--- config.mk ---
export PLATFORM = asap7
export DESIGN_NAME = counter_seq_ctrl
export DESIGN_NICKNAME = d
export VERILOG_FILES = /design/src/rtl/counter_seq_ctrl.sv
export SDC_FILE = /design/constraint.sdc
export NUM_CORES = 1
export LEC_CHECK = 0
export ABC_CLOCK_PERIOD_IN_PS = 490
export BUFFER_PORTS_ARGS = -buffer_cell BUFx2_ASAP7_75t_R
export CAP_MARGIN = 5
export CORE_MARGIN = 3
export CORE_UTILIZATION = 45
export CORNER = TC
export DETAILED_ROUTE_END_ITERATION = 8
export GPL_ROUTABILITY_DRIVEN = 0
export GPL_TIMING_DRIVEN = 0
export PLACE_DENSITY_LB_ADDON = 0.05
export SYNTH_ARGS = -nofsm -noshare
export SYNTH_HDL_FRONTEND = slang
export SYNTH_SLANG_ARGS = --single-unit
--- constraint.sdc ---
# times in ps, capacitances in fF
create_clock -name clock_n -period 490 [get_ports clock_n]
set_input_delay 0 -clock clock_n [delete_from_list [all_inputs] [get_ports clock_n]]
set_output_delay 0 -clock clock_n [all_outputs]
set_load 10 [all_outputs]
--- src/rtl/counter_seq_ctrl.sv ---
// Sequencer for a cascaded chain of counter_1b_full slices: it loads a preset, runs the
// chain, watches terminal count, and stops (one-shot) or reloads (periodic).
module counter_seq_ctrl #(
  parameter int WIDTH = 4,
  parameter int PER_W = 8
) (
  input  logic             clock_n,
  input  logic             reset,
  input  logic             start,
  input  logic             stop,
  input  logic             mode,
  input  logic             dir,
  input  logic [WIDTH-1:0] preset,
  input  logic             tc_in,
  output logic [WIDTH-1:0] data,
  output logic             load,
  output logic             hold_n,
  output logic             down_up,
  output logic             busy,
  output logic             done,
  output logic [PER_W-1:0] periods
);

  typedef enum logic [1:0] {
    S_IDLE = 2'd0,
    S_LOAD = 2'd1,
    S_RUN  = 2'd2,
    S_DONE = 2'd3
  } state_t;

  state_t             state;
  state_t             state_nxt;
  logic               mode_r;
  logic               mode_nxt;
  logic [WIDTH-1:0]   data_nxt;
  logic               down_up_nxt;
  logic [PER_W-1:0]   periods_nxt;
  logic               done_nxt;
  logic               chain_active_nxt;

  function automatic logic [PER_W-1:0] sat_inc(input logic [PER_W-1:0] v);
    logic [PER_W-1:0] r;
    if (&v) r = v;
    else    r = v + 1'b1;
    return r;
  endfunction

  always_comb begin
    state_nxt   = state;
    data_nxt    = data;
    down_up_nxt = down_up;
    mode_nxt    = mode_r;
    periods_nxt = periods;
    done_nxt    = 1'b0;
    case (state)
      S_IDLE: begin
        if (start) begin
          state_nxt   = S_LOAD;
          data_nxt    = preset;
          down_up_nxt = dir;
          mode_nxt    = mode;
          periods_nxt = '0;
        end
      end
      // The chain value is stale while loading, so tc_in is not looked at here.
      S_LOAD: begin
        state_nxt = stop ? S_IDLE : S_RUN;
      end
      // stop outranks a coincident terminal count: an abort never reports completion.
      S_RUN: begin
        if (stop) begin
          state_nxt = S_IDLE;
        end else if (tc_in) begin
          done_nxt    = 1'b1;
          periods_nxt = sat_inc(periods);
          state_nxt   = mode_r ? S_LOAD : S_DONE;
        end
      end
      S_DONE: begin
        state_nxt = S_IDLE;
      end
      default: begin
        state_nxt = S_IDLE;
      end
    endcase
  end

  assign chain_active_nxt = (state_nxt == S_LOAD) || (state_nxt == S_RUN);

  always_ff @(negedge clock_n or posedge reset) begin
    if (reset) begin
      state   <= S_IDLE;
      mode_r  <= 1'b0;
      data    <= '0;
      down_up <= 1'b0;
      periods <= '0;
      done    <= 1'b0;
      load    <= 1'b0;
      hold_n  <= 1'b0;
      busy    <= 1'b0;
    end else begin
      state   <= state_nxt;
      mode_r  <= mode_nxt;
      data    <= data_nxt;
      down_up <= down_up_nxt;
      periods <= periods_nxt;
      done    <= done_nxt;
      load    <= (state_nxt == S_LOAD);
      hold_n  <= chain_active_nxt;
      busy    <= chain_active_nxt;
    end
  end

endmodule
--- asap7_excerpts/config.mk ---
# Some lines of asap7/config.mk
# A value set with ?= is a default, which the design's own settings replace.
export DONT_USE_CELLS          = *x1p*_ASAP7* *xp*_ASAP7*
export DONT_USE_CELLS          += SDF* ICG*
export IO_PLACER_H             ?= M4
export IO_PLACER_V             ?= M5
export MIN_ROUTING_LAYER       ?= M2
export MIN_CLK_ROUTING_LAYER   ?= M4
export MAX_ROUTING_LAYER       ?= M7
--- asap7_excerpts/tech.lef ---
# Some lines of asap7/lef/asap7_tech_1x_201209.lef
LAYER M2
  TYPE ROUTING ;
  DIRECTION HORIZONTAL ;
  WIDTH 0.018 ;
  PITCH 0.045 0.036 ;
END M2
LAYER M3
  TYPE ROUTING ;
  DIRECTION VERTICAL ;
  PITCH 0.036 ;
  WIDTH 0.018 ;
END M3
LAYER M4
  TYPE ROUTING ;
  DIRECTION HORIZONTAL ;
  PITCH 0.048 ;
  WIDTH 0.024 ;
END M4
LAYER M5
  TYPE ROUTING ;
  DIRECTION VERTICAL ;
  PITCH 0.048 ;
  WIDTH 0.024 ;
END M5
LAYER M6
  TYPE ROUTING ;
  DIRECTION HORIZONTAL ;
  PITCH 0.064 ;
  WIDTH 0.032 ;
END M6
LAYER M7
  TYPE ROUTING ;
  DIRECTION VERTICAL ;
  PITCH 0.064 ;
  WIDTH 0.032 ;
  TYPE ROUTING ;
  DIRECTION VERTICAL ;
END M7
# Some lines of asap7/lef/asap7sc7p5t_28_R_1x_220121a.lef
SITE asap7sc7p5t
  CLASS CORE ;
  SIZE 0.054 BY 0.270 ;
END asap7sc7p5t
--- asap7_excerpts/setRC.tcl ---
# Some lines of asap7/setRC.tcl
# kohm/um and fF/um, for estimates until the routed wires are extracted.
set_layer_rc -layer M2 -resistance 4.62311E-02 -capacitance 1.84542E-01
set_layer_rc -layer M3 -resistance 3.63251E-02 -capacitance 1.53955E-01
set_layer_rc -layer M4 -resistance 2.03083E-02 -capacitance 1.89434E-01
set_layer_rc -layer M5 -resistance 1.93005E-02 -capacitance 1.71593E-01
set_layer_rc -layer M6 -resistance 1.18619E-02 -capacitance 1.76146E-01
set_layer_rc -layer M7 -resistance 1.25311E-02 -capacitance 1.47030E-01
set_wire_rc -signal -resistance 3.23151E-02 -capacitance 1.73323E-01
set_wire_rc -clock -resistance 5.13971E-02 -capacitance 1.44549E-01
--- asap7_excerpts/cells.lib ---
/* Excerpt of the cell library that the flow read, with its values unchanged. It holds, for a
   selection of cell families, the type with the most instances after synthesis of the first run.
   The tables are samples, cut to their first index points. Units and nominal conditions, the same
   in each file, are given once. Other cells, attributes and tables are omitted. */
/* asap7/lib/NLDM/asap7sc7p5t_INVBUF_RVT_TT_nldm_220122.lib.gz */
library (asap7sc7p5t_INVBUF_RVT_TT_nldm_211120) {
  delay_model : table_lookup;
  capacitive_load_unit (1,ff);
  leakage_power_unit : "1pW";
  time_unit : "1ps";
  voltage_unit : "1V";
  nom_temperature : 25;
  nom_voltage : 0.7;
  operating_conditions (PVT_0P7V_25C) {
    process : 1;
    temperature : 25;
    voltage : 0.7;
  }
  cell (INVx1_ASAP7_75t_R) {
    area : 0.04374;
    leakage_power () {
      value : 51.1588;
    }
    pin (Y) {
      direction : output;
      function : "!A";
    }
    pin (A) {
      direction : input;
      capacitance : 0.619928;
      rise_capacitance : 0.619928;
      fall_capacitance : 0.619647;
    }
  }
}
/* asap7/lib/NLDM/asap7sc7p5t_OA_RVT_TT_nldm_211120.lib.gz */
library (asap7sc7p5t_OA_RVT_TT_nldm_211120) {
  cell (OA21x2_ASAP7_75t_R) {
    area : 0.10206;
    leakage_power () {
      value : 177.822;
    }
    pin (Y) {
      direction : output;
      function : "(A1 * B) + (A2 * B)";
    }
    pin (A1) {
      direction : input;
      capacitance : 0.554684;
      rise_capacitance : 0.547145;
      fall_capacitance : 0.554684;
    }
    pin (A2) {
      direction : input;
      capacitance : 0.584891;
      rise_capacitance : 0.583924;
      fall_capacitance : 0.584891;
    }
    pin (B) {
      direction : input;
      capacitance : 0.572654;
      rise_capacitance : 0.572654;
      fall_capacitance : 0.565111;
    }
  }
}
/* asap7/lib/NLDM/asap7sc7p5t_SEQ_RVT_TT_nldm_220123.lib */
library (asap7sc7p5t_SEQ_RVT_TT_nldm_220123) {
  power_lut_template (passive_power_template_7x1) {
    variable_1 : input_transition_time;
  }
  cell (DFFASRHQNx1_ASAP7_75t_R) {
    area : 0.37908;
    leakage_power () {
      value : 288.555;
    }
    pin (QN) {
      direction : output;
      function : "IQN";
    }
    pin (CLK) {
      direction : input;
      capacitance : 0.462899;
      rise_capacitance : 0.462899;
      fall_capacitance : 0.461096;
      internal_power () {
        when : "(!D * !RESETN * !SETN * !QN)";
        rise_power (passive_power_template_7x1) {
          index_1 ("5, 10, 20");
          values ( \
            "0.267014, 0.264108, 0.259228" \
          );
        }
      }
    }
    pin (D) {
      direction : input;
      capacitance : 0.561679;
      rise_capacitance : 0.561679;
      fall_capacitance : 0.558755;
    }
    pin (RESETN) {
      direction : input;
      capacitance : 0.73979;
      rise_capacitance : 0.73979;
      fall_capacitance : 0.737324;
    }
    pin (SETN) {
      direction : input;
      capacitance : 1.07945;
      rise_capacitance : 1.07724;
      fall_capacitance : 1.07945;
    }
    ff (IQN,IQNN) {
      clear : "!SETN";
      clocked_on : "CLK";
      next_state : "!D";
      preset : "!RESETN";
    }
  }
}
/* asap7/lib/NLDM/asap7sc7p5t_SIMPLE_RVT_TT_nldm_211120.lib.gz */
library (asap7sc7p5t_SIMPLE_RVT_TT_nldm_211120) {
  cell (OR3x1_ASAP7_75t_R) {
    area : 0.08748;
    leakage_power () {
      value : 98.7865;
    }
    pin (Y) {
      direction : output;
      function : "(A) + (B) + (C)";
    }
    pin (A) {
      direction : input;
      capacitance : 0.591509;
      rise_capacitance : 0.591509;
      fall_capacitance : 0.589412;
    }
    pin (B) {
      direction : input;
      capacitance : 0.553062;
      rise_capacitance : 0.541743;
      fall_capacitance : 0.553062;
    }
    pin (C) {
      direction : input;
      capacitance : 0.553348;
      rise_capacitance : 0.540973;
      fall_capacitance : 0.553348;
    }
  }
}
# == After elaboration in Yosys (flattened, before gate mapping) ==
# Index checks and enable logic that the tools add are counted.
# totals
output_inout_bits,17
register_bits,19
elab_cells,38
# op_classes
eq_ne,9
n_reduce_logical,6
muxes,14
addsub,1
# op_table
operator,count
8-bit 2-to-1 mux,4
8-bit case mux with 2 select lines,1
2-bit 2-to-1 mux,5
"8-bit by 1-bit adder with 8-bit output, second input constant",1
"2-bit inequality test, second input constant",4
2-bit case mux with 4 select lines,1
8-bit AND reduction,1
"2-bit equality test, second input constant",3
5-bit AND reduction,1
"2-bit by 1-bit equality test with 1-bit output, second input constant",2
1-bit 2-to-1 mux,3
2-bit zero test,1
2-bit AND reduction,1
2-bit nonzero test,1
1-bit logical OR,1

# == Logic depth before layout (Yosys ltp) ==
# Gate-level depths: netlist of the first run.
# logic_depth
ltp_word,6
mapped_depth,7
mapped_depth_nobuf,5

# == Cells and area after synthesis of the first run, for the excerpt's cell types ==
# synth_cells_by_type
cell_type,count,total_area_um2
INVx1,24,1.050
DFFASRHQNx1,19,7.203
OA21x2,9,0.919
OR3x1,8,0.700
types not in the excerpt (27),50,5.307
total,110,15.178

==> results of run 1 <==
==> critical path: stages, from the launching register on <==
cell                     delay, ps
DFFASRHQNx1_ASAP7_75t_R         80
INVx1_ASAP7_75t_R               26
BUFx2_ASAP7_75t_R               43
==> worst max-delay path by stage <==
| stage | end | slack [ps] |
|---|---|---|
| after floorplan | periods[2] | 80 |
| after global placement | periods[2] | 60 |
| after detailed placement | periods[2] | 59 |
| after CTS | periods[0] | 32 |
| after global routing | periods[0] | 23 |
| final | periods[0] | 33 |
==> cell families (layout without fill, tap and decap cells) <==
logic type	after synthesis	after routing	share of synthesized area
simple gates	36	36	0.230
compound gates	22	22	0.173
flops	19	19	0.475
xor+xnor	1	1	0.0106
other cells	1	19	0.00288
buf+inv	31	80	0.110
==> area by class of cell <==
type                            count  area [um2]
Buffer                              5       0.467
Clock buffer                        3       0.219
Fill cell                         197        11.1
Tie cell                           19       0.831
Multi-Input combinational cell     59        6.27
Inverter                           25        1.15
Sequential cell                    19        7.20
Timing Repair Buffer               27        1.97
Tap cell                           40        1.17
Clock inverter                     20       0.875
==> routing by layer <==
metal,share of wire,GRT usage
M3,0.47,0.0583
M2,0.30,0.0523
M4,0.14,0.0245
M7,0,0
M6,0,0
M5,0.084,0.0170
==> placed cells by master, fill, tap and decap left out, drive strengths merged <==
cell and instances:
AND4 2, OR3 8, NOR3 2, AO21 4, DFFASRHQN 19, AO32 1
OR4 3, OR5 1, INV 45, OA211 2, AND3 5, AND5 2
OR2 5, AO31 1, OAI21 1, AOI211 1, NAND2 1, NOR2 4
OA21 9, XNOR2 1, AND2 3, BUF 35, AO221 3, TIEHI 19
==> flip-flops by register name (all words and copies together), names as in the netlist <==
name,count
busy,1
data,4
load,1
state,2
mode_r,1
periods,8
down_up,1
done,1
==> power by group <==
part	internal, uW	total (uW)	switching (uW)	leakage, uW
Combinational	19.5	58.2	38.7	0.0104
Clock	13.3	39.8	26.5	0.000716
Sequential	42.6	46.1	3.53	0.00306
Total	75.4	144	68.7	0.0142
==> metrics by stage <==
step | instance area [um2] | setup WS [ps] | hold slack [ps]
3_3_place_gp | 19.1 | 59.6 | 62.6
3_5_place_dp | 19.1 | 58.9 | 62.9
2_1_floorplan | 16.0 | 80.2 | 60.3
6_report | 20.1 | 32.9 | 62.1
4_1_cts | 20.1 | 32.2 | 62.2
5_1_grt | 20.1 | 22.9 | 65.0
==> reports/results.txt, run 1 <==
The flow ran to the end, and the final reports show no timing, DRC or antenna violations. The die is 11.8 um tall. The path type of the worst setup path is flop to primary output. In this run, the number of DRC markers left after iteration 0 of detailed routing was 32. The logs give 189 for the count of nets after finishing and 20 for the number of standard-cell rows in the floorplan. Signal arrival time at the worst endpoint: 457 ps. The run gives 0 as the post-cts hold buffer count. The cell depth of the worst hold path was 1; the wire length after detailed routing was 344 um. The tool flagged a number of max-cap violations equal to 0. For the number of global-route vias before repair, the log shows 1277. Measured along the x axis, the die boundary spans 11.8 um. Counting distinct cell types in the post-synthesis netlist gives 31. Relative to the synthesized area, the layout overhead comes to 32.8%. STA classifies the critical path endpoint as a primary output.

The worst register-to-register path ends at periods[2]. Among all cell types in the netlist, the one instantiated most often is INVx1_ASAP7_75t_R. For this run, the leading register cell type out of synthesis is DFFASRHQNx1_ASAP7_75t_R. The logs give 0.0307 for the total global routing track utilization and 0 for the count of pins over their slew limit.

The cell count of the worst reg-to-reg path came out at 4. The startpoint of the worst hold path is periods[2]. The maximum root-to-sink buffer count was 2; the share of synthesized flip-flops with an asynchronous set or reset was 1.00.

The tools report the CTS buffer count as 3. Gates resized during post-CTS repair numbered 0. In the routed design, unresolved DRC markers number 0. The average cell area after synthesis works out to 0.138 um2.

The area share of the largest cell type after synthesis works out to 0.475. By area the synthesized netlist is led by DFFASRHQNx1_ASAP7_75t_R (47%), INVx1_ASAP7_75t_R (6.9%), OA21x2_ASAP7_75t_R (6.1%). STA puts the critical path data required time at 490 ps. The maximum level of the CTS H-tree is 1, and the cell area after technology mapping is 15.2 um2. Setup repair after global routing left no endpoint under its margin. TritonCTS built the clock tree. The path class of the lowest-slack min-delay path is flop to flop. The post-layout utilization of the core came out at 0.646. In this run, placement finished with an instance count of 195. The CTS clock-pin slew for the worst setup and hold paths came out at 14 ps. Worst slew margin relative to its limit: 0.511.

After the flow finishes, the layout carries non-filler instances totaling 217. Power spread over the standard cell area amounts to 7150 nW/um2. For the antenna diode count, the log shows 0. In this run the static leakage power is 0.0142 uW.

The count of pins on the block boundary is 28. Counting flops and latches in the post-synthesis netlist gives 19. Summing internal, switching and leakage power gives 144 uW. The portion of the post-synthesis area used by sequential elements was 0.475; the number of I/O port buffers was 27. The worst-path maximum fanout is 7, and the total number of vias is 1207. For the worst-case register-to-register setup slack, the log shows 225 ps. The count of yosys warnings during synthesis is 1, and the remaining number of nets flagged by the antenna check after routing is 0.

Biggest area consumer among synthesized cells: DFFASRHQNx1_ASAP7_75t_R. The pre-antenna-repair detailed-routing pass consisted of 4 iterations. Entering global routing, the biggest net connects 20 pins.

The TritonCTS sink count was 19; the area inside the core boundary was 31.2 um2. Post-CTS timing repair inserted 0 buffers for setup. The run gives 0.00434 V as the maximum vdd drop. The floorplan step defined a die boundary enclosing 139 um2. For the initial core utilization, the log shows 0.486. By count the netlist is led by INVx1_ASAP7_75t_R (24), DFFASRHQNx1_ASAP7_75t_R (19), OA21x2_ASAP7_75t_R (9). For the sum of net half-perimeters after detailed placement, the log shows 275 um. Category of the worst setup path launch point: a flop. Wire length the detailed router placed on M2: 104 um. Tracing the worst setup path back leads to its startpoint at periods[0]. The startpoint identified for the worst register-to-register timing path is periods[0].

Dividing the detail-routed wire length by the instance count gives 1.59 um. Counting every instance in the synthesized netlist gives 110. The layout cell share with drive strength beyond 1 was 0.356.

The clock root buffer is BUFx2_ASAP7_75t_R. The logs give 0 for the final count of hold timing violations and 47 um for the total length of routed M4 wires. For the clock insertion delay at the later pin of the skew report, the log shows 63 ps.

Setup violations remaining at the end of the flow were counted as 0. The first global-routing pass estimated 544 um of wire. The tools report the sum of negative setup slack as 0 ps. For the clock skew after layout, the log shows 7.13 ps.

Summed over all layers, the global routing overflow is 0. The sum of M3 wire segment lengths after detailed routing came out at 163 um. For the pin with the worst max-slew slack, the measured transition is 156 ps. Using the TritonRoute via totals, the vias-per-cell ratio works out to 5.56.

End point of the most critical hold path: periods[2].
(Power assumes the default switching activity.)
==> run 2, diff against run 1 <==
Settings changed: MAX_ROUTING_LAYER set to M5.
==> reports/results.txt, run 2 (synthesized netlist as in run 1, its figures left out) <==
With fillers left out, the area of the finished cells amounts to 20.1 um2. The worst-case register-to-register setup slack is 225 ps. The logs give 1 for the maximum level of the CTS H-tree and 0.321 for the sequential share of power. Setup repair after global routing left no endpoint under its margin. Counting the buffers created by CTS gives 3. The run gives 32 as the violation count after the first detailed-routing iteration.

The count of nets left with antenna violations once routing finished came out at 0. Measured in cells, the most critical reg-to-reg path has a length of 4. The sum of net half-perimeters after detailed placement came out at 275 um. The library cell used most frequently in the layout, excluding fill and tap cells, is INVx1_ASAP7_75t_R. The switching share of total power is 0.476, and the area inside the core boundary is 31.2 um2.

Cell with the largest stage delay on the worst path: DFFASRHQNx1_ASAP7_75t_R. The clock drives 19 sinks. The post-layout utilization of the core is 0.646. The worst hold path begins at periods[2]. Walking the worst path, the cells encountered are INVx1 > BUFx2. The largest register by flop count was periods.

The register with the most flip-flops in the layout has 8 of them. In this run the power spent charging and discharging nets is 68.4 uW. The worst slew margin relative to its limit is 0.506, and the delay contributed by the slowest stage of the critical path is 81 ps. The initial core utilization was 0.486. The first global-routing pass estimated 546 um of wire. The number of buffers inserted to repair setup after CTS is 0, and the power density normalized to cell area is 7140 nW/um2. Layout cell share with drive strength beyond 1: 0.356.

The sequential cells in the finished layout cover a total of 7.20 um2. For this block, the routed nets add up to 346 um of wire. The logs give 0.404 for the part of the power in combinational logic and 19.1 um2 for the instance area at placement.

At the pin with the least slew margin, the transition time is 158 ps. After clock tree synthesis, the clock-pin slew on the worst setup and hold paths is 13 ps. The count of pins over their slew limit is 0. The worst-path maximum fanout is 7. The chip width is 11.8 um, and the fraction of power consumed by the clock network is 0.275. The die covers 139 um2. The final count of hold timing violations came out at 0.

Dividing the detail-routed via count by the number of cells gives 5.48. Endpoint of the worst-slack reg-to-reg timing path: periods[2]. For hold timing, the worst endpoint is periods[2].

The number of global-route vias before repair is 1261, and the number of I/O port buffers is 27. The worst-case IR drop observed on VDD is 0.00433 V. The endpoint required time on the critical path is 490 ps. The tools report the total number of vias as 1189.

In the layout the commonest cells are INVx1_ASAP7_75t_R (43), BUFx2_ASAP7_75t_R (32), DFFASRHQNx1_ASAP7_75t_R (19), TIEHIx1_ASAP7_75t_R (19), OA21x2_ASAP7_75t_R (9). Kind of capture point of the worst setup path: a primary output. Total of fill cells in the finished design: 197. The total overflow left after global routing is 0. The worst-case setup slack after placement is 58.9 ps, and the growth of design area from synthesis to finish is 32.8%.

0 antenna diodes ended up in the layout. The clock insertion delay at the later pin of the skew report is 63 ps. In the final layout, the registers with the most flip-flops are periods x8, data x4, state x2. In this run the vertical extent of the chip is 11.8 um. In this run the count of I/O pins placed on the die edge is 28. The min-delay analysis places its worst path in the category flop to flop. In this run the clock root is driven by a BUFx2_ASAP7_75t_R. The run gives 0 as the max capacitance violation total. The DRC violation count after routing came out at 0. STA classifies the critical path startpoint as a flop. Across all hold checks on the routed design, the worst slack comes to 62.5 ps. The worst register-to-register path begins at periods[0]. The logs give 0 for the number of gates given a new drive strength after cts and 6.27 um2 for the area of the multi-input gates. The internal cell power was 75.4 uW.

The total global routing track utilization came out at 0.0398. Count of nets after finishing: 189. The flow ran to the end, and the final reports show no timing, DRC or antenna violations. The path type of the worst setup path is flop to primary output. The analysis attributes to cell leakage a power of 0.0142 uW. The tools report the clock skew after layout as 7.33 ps.

The tools report the signal arrival time at the worst endpoint as 457 ps. The final routed wire length divided by cell count is 1.59 um. The setup-violating endpoint count in the final report came out at 0.

The run gives 32.9 ps as the final critical-path setup slack. TritonCTS built the clock tree. In this run, post-CTS hold repair placed 0 buffers.

The pre-antenna-repair detailed-routing pass consisted of 2 iterations. The cell depth of the worst hold path is 1. Number of standard-cell rows in the floorplan: 20. The pin count of the biggest net entering global routing is 20, and the maximum root-to-sink buffer count is 2. Summed over all failing endpoints, the final setup total negative slack is 0 ps.
==> run 2: cell counts in the layout (fill, tap and decap cells not counted) <==
No cell type changed its count.
==> run 2: worst max-delay path, delay by kind of cell, from the launching register on <==
family	cells	cell delay, ps
flops	1	81
buf+inv	2	68
==> run 2: worst max-delay path by stage <==
stage          startpoint         end  slack, ps  cells past startpoint
2_1_floorplan       tc_in  periods[2]         80                      5
3_3_place_gp        tc_in  periods[2]         60                      6
3_5_place_dp        tc_in  periods[2]         59                      6
4_1_cts        periods[0]  periods[0]         32                      2
5_1_grt        periods[0]  periods[0]         24                      2
6_report       periods[0]  periods[0]         33                      2
==> run 2: per-stage QoR <==
step / total power, uW / std cells
after global routing: 152 / 217
after floorplan: 103 / 128
final: 144 / 217
after global placement: 114 / 195
after detailed placement: 115 / 195
after CTS: 145 / 217
==> run 2: cell type report <==
| type | instances | share of cell area |
|---|---|---|
| Multi-Input combinational cell | 59 | 0.311 |
| Buffer | 5 | 0.0232 |
| Tie cell | 19 | 0.0412 |
| Clock inverter | 20 | 0.0434 |
| Tap cell | 40 | 0.0579 |
| Timing Repair Buffer | 27 | 0.0977 |
| Inverter | 25 | 0.0572 |
| Sequential cell | 19 | 0.357 |
| Clock buffer | 3 | 0.0109 |
==> run 2: power groups by stage <==
stage / combinational (uW) / sequential [uW] / clock, uW
after floorplan: 47.3 / 46.4 / 9.28
after global placement: 58.3 / 46.8 / 9.28
after detailed placement: 58.7 / 46.9 / 9.28
after CTS: 58.9 / 46.2 / 39.9
after global routing: 60.6 / 46.5 / 44.9
final: 58.1 / 46.2 / 39.5
==> run 2: routing by layer <==
| layer | share of wire | global-route usage | routed length, um |
|---|---|---|---|
| M7 | 0 | - | 0 |
| M6 | 0 | - | 0 |
| M2 | 0.32 | 0.0526 | 109 |
| M4 | 0.12 | 0.0228 | 42 |
| M3 | 0.49 | 0.0612 | 169 |
| M5 | 0.066 | 0.0138 | 23 |
==> run 3, diff against run 2 <==
Settings changed: BUFFER_PORTS_ARGS -buffer_cell BUFx2_ASAP7_75t_R to not set, DONT_BUFFER_PORTS set to 1.
==> reports/results.txt, run 3 (synthesized netlist as in run 1, its figures left out) <==
Setup repair after global routing left no endpoint under its margin. TritonCTS created 3 clock buffers. The layout cell share with drive strength beyond 1 works out to 0.240. The run gives 0.0548 as the fraction of M3 tracks used by global routing.

The sum of net half-perimeters after detailed placement was 270 um; the pin count of the biggest net entering global routing was 20. The tools report the total global routing track utilization as 0.0383. Path class of the lowest-slack min-delay path: flop to flop. The tools report the maximum root-to-sink buffer count as 2. The path type of the worst setup path was flop to primary output. The area inside the core boundary came out at 31.2 um2. The largest single stage delay on the critical path is 56 ps. The library cell used most frequently in the layout, excluding fill and tap cells, is INVx1_ASAP7_75t_R. The pre-antenna-repair detailed-routing pass consisted of 3 iterations. For the M2 track demand over resource, the log shows 0.0479. TritonCTS built the clock tree. Growth of design area from synthesis to finish: 19.8%. The number of global-route vias before repair was 1101.

The repair_antennas step left the layout with diodes totalling 0. Among all stages on the critical path, the largest delay is contributed by DFFASRHQNx1_ASAP7_75t_R. Buffers placed on the I/O ports in this run total 0.

The number of flip-flops under the largest register name was 8; the violation count after the first detailed-routing iteration was 27. The most used routing layer is M3. The register with the most flip-flops in the final layout is periods. For this design the top-level I/O count stands at 28. Clock skew after layout: 7.10 ps. The sum of M3 wire segment lengths after detailed routing was 165 um. The largest registers in the layout are periods x8, data x4, state x2. The transition time at the pin with the least slew margin came out at 158 ps. The maximum vdd drop came out at 0.00504 V. The run gives 0 as the final count of hold timing violations. The tree is rooted in a BUFx2_ASAP7_75t_R. The logs give 0.507 for the worst slew margin relative to its limit and 162 for the count of nets after finishing.

The run gives 62 ps as the clock insertion delay at the later pin of the skew report. The count of pins over their slew limit is 0. The category of the worst setup path launch point was a flop. The height of the die was 11.8 um; the remaining number of nets flagged by the antenna check after routing was 0. In the routed design, unresolved DRC markers number 0. For the setup-violating endpoint count in the final report, the log shows 0.

The M4 track demand over resource in global routing was 0.0280. The tools report the overall die area as 139 um2. In the layout the commonest cells are INVx1_ASAP7_75t_R (43), DFFASRHQNx1_ASAP7_75t_R (19), TIEHIx1_ASAP7_75t_R (19). After clock tree synthesis, the repair step resized 0 gates. The final routed wire length divided by cell count works out to 1.80 um. Along the worst path, the maximum fanout reaches 2. Data arrives at the worst endpoint at 473 ps. The static leakage came out at 0.0117 uW. The wire length after detailed routing was 342 um; the maximum level of the CTS H-tree was 1. Adding up every negative setup slack in the final design gives 0 ps.

Buffers added to address setup during post-CTS repair amount to 0. At the worst endpoint, the required time is 490 ps. STA classifies the critical path endpoint as a primary output. Wire segments on M4 add up to 50 um in the final route. The total overflow left after global routing is 0. The logs give 20 for the number of standard-cell rows in the floorplan and 520 um for the first-pass GRT wire length. The initial core utilization came out at 0.486. CTS clock-pin slew for the worst setup and hold paths: 15 ps. From left edge to right edge, the die measures 11.8 um. The TritonCTS sink count was 19. In the routed layout, each cell is associated on average with a via count of 5.89. The tools report the max capacitance violation total as 0. The run finished with clean final reports. For the post-layout utilization of the core, the log shows 0.583.

The total number of vias was 1120. The signal on the critical path passes through INVx1 > BUFx2. The wire length the detailed router placed on M2 is 103 um. The post-cts hold buffer count was 0. The power density normalized to cell area came out at 7490 nW/um2.
==> run 3: cell count changes in the layout (fill, tap and decap cells not counted) <==
cell	before	now
BUFx2_ASAP7_75t_R	32	5
==> run 3: worst paths after layout <==
kind	from	end	slack [ps]	cells past startpoint
max in group asynchronous	reset	load	256	1
max reg2reg	state[1]	periods[5]	225	5
max	busy	hold_n	17	2
min reg2reg	periods[2]	periods[2]	63	1
min	periods[2]	periods[2]	63	1
min in group asynchronous	reset	periods[7]	203	1
==> run 3: where the power goes <==
| group | internal [uW] | total [uW] | leakage [uW] | switching [uW] |
|---|---|---|---|---|
| Sequential | 42.6 | 46.1 | 0.00306 | 3.51 |
| Combinational | 13.6 | 50.4 | 0.00793 | 36.8 |
| Clock | 13.3 | 39.7 | 0.000716 | 26.4 |
| Total | 69.5 | 136 | 0.0117 | 66.8 |
==> run 3: metrics by stage <==
stage / instances / hold slack [ps] / setup slack [ps] / total power [uW] / area [um2]
2_1_floorplan: 128 / 60.3 / 80.2 / 103 / 16.0
3_3_place_gp: 168 / 62.8 / 75.6 / 107 / 17.1
3_5_place_dp: 168 / 63.4 / 74.7 / 107 / 17.1
4_1_cts: 190 / 62.9 / 14.9 / 137 / 18.2
5_1_grt: 190 / 64.8 / 9.04 / 144 / 18.2
6_report: 190 / 62.8 / 16.8 / 136 / 18.2
==> run 3: metal layers <==
layer,share of wire,up-vias
M7,0,-
M6,0,0
M5,0.064,0
M4,0.15,22
M3,0.48,84
M2,0.30,588
M1,-,426
==> run 3: cell type report <==
class / instances / area, um2
tap: 40 / 1.17
fill: 190 / 13.0
buffer: 5 / 0.467
tie: 19 / 0.831
clock inverter: 20 / 0.875
inverter: 25 / 1.15
multi-input combinational: 59 / 6.27
sequential: 19 / 7.20
clock buffer: 3 / 0.219
==> run 3: worst max-delay path: cells and delay by family, from the launching register on <==
| kind | cells | cell delay (ps) |
|---|---|---|
| flip-flops | 1 | 56 |
| buffers and inverters | 2 | 108 |
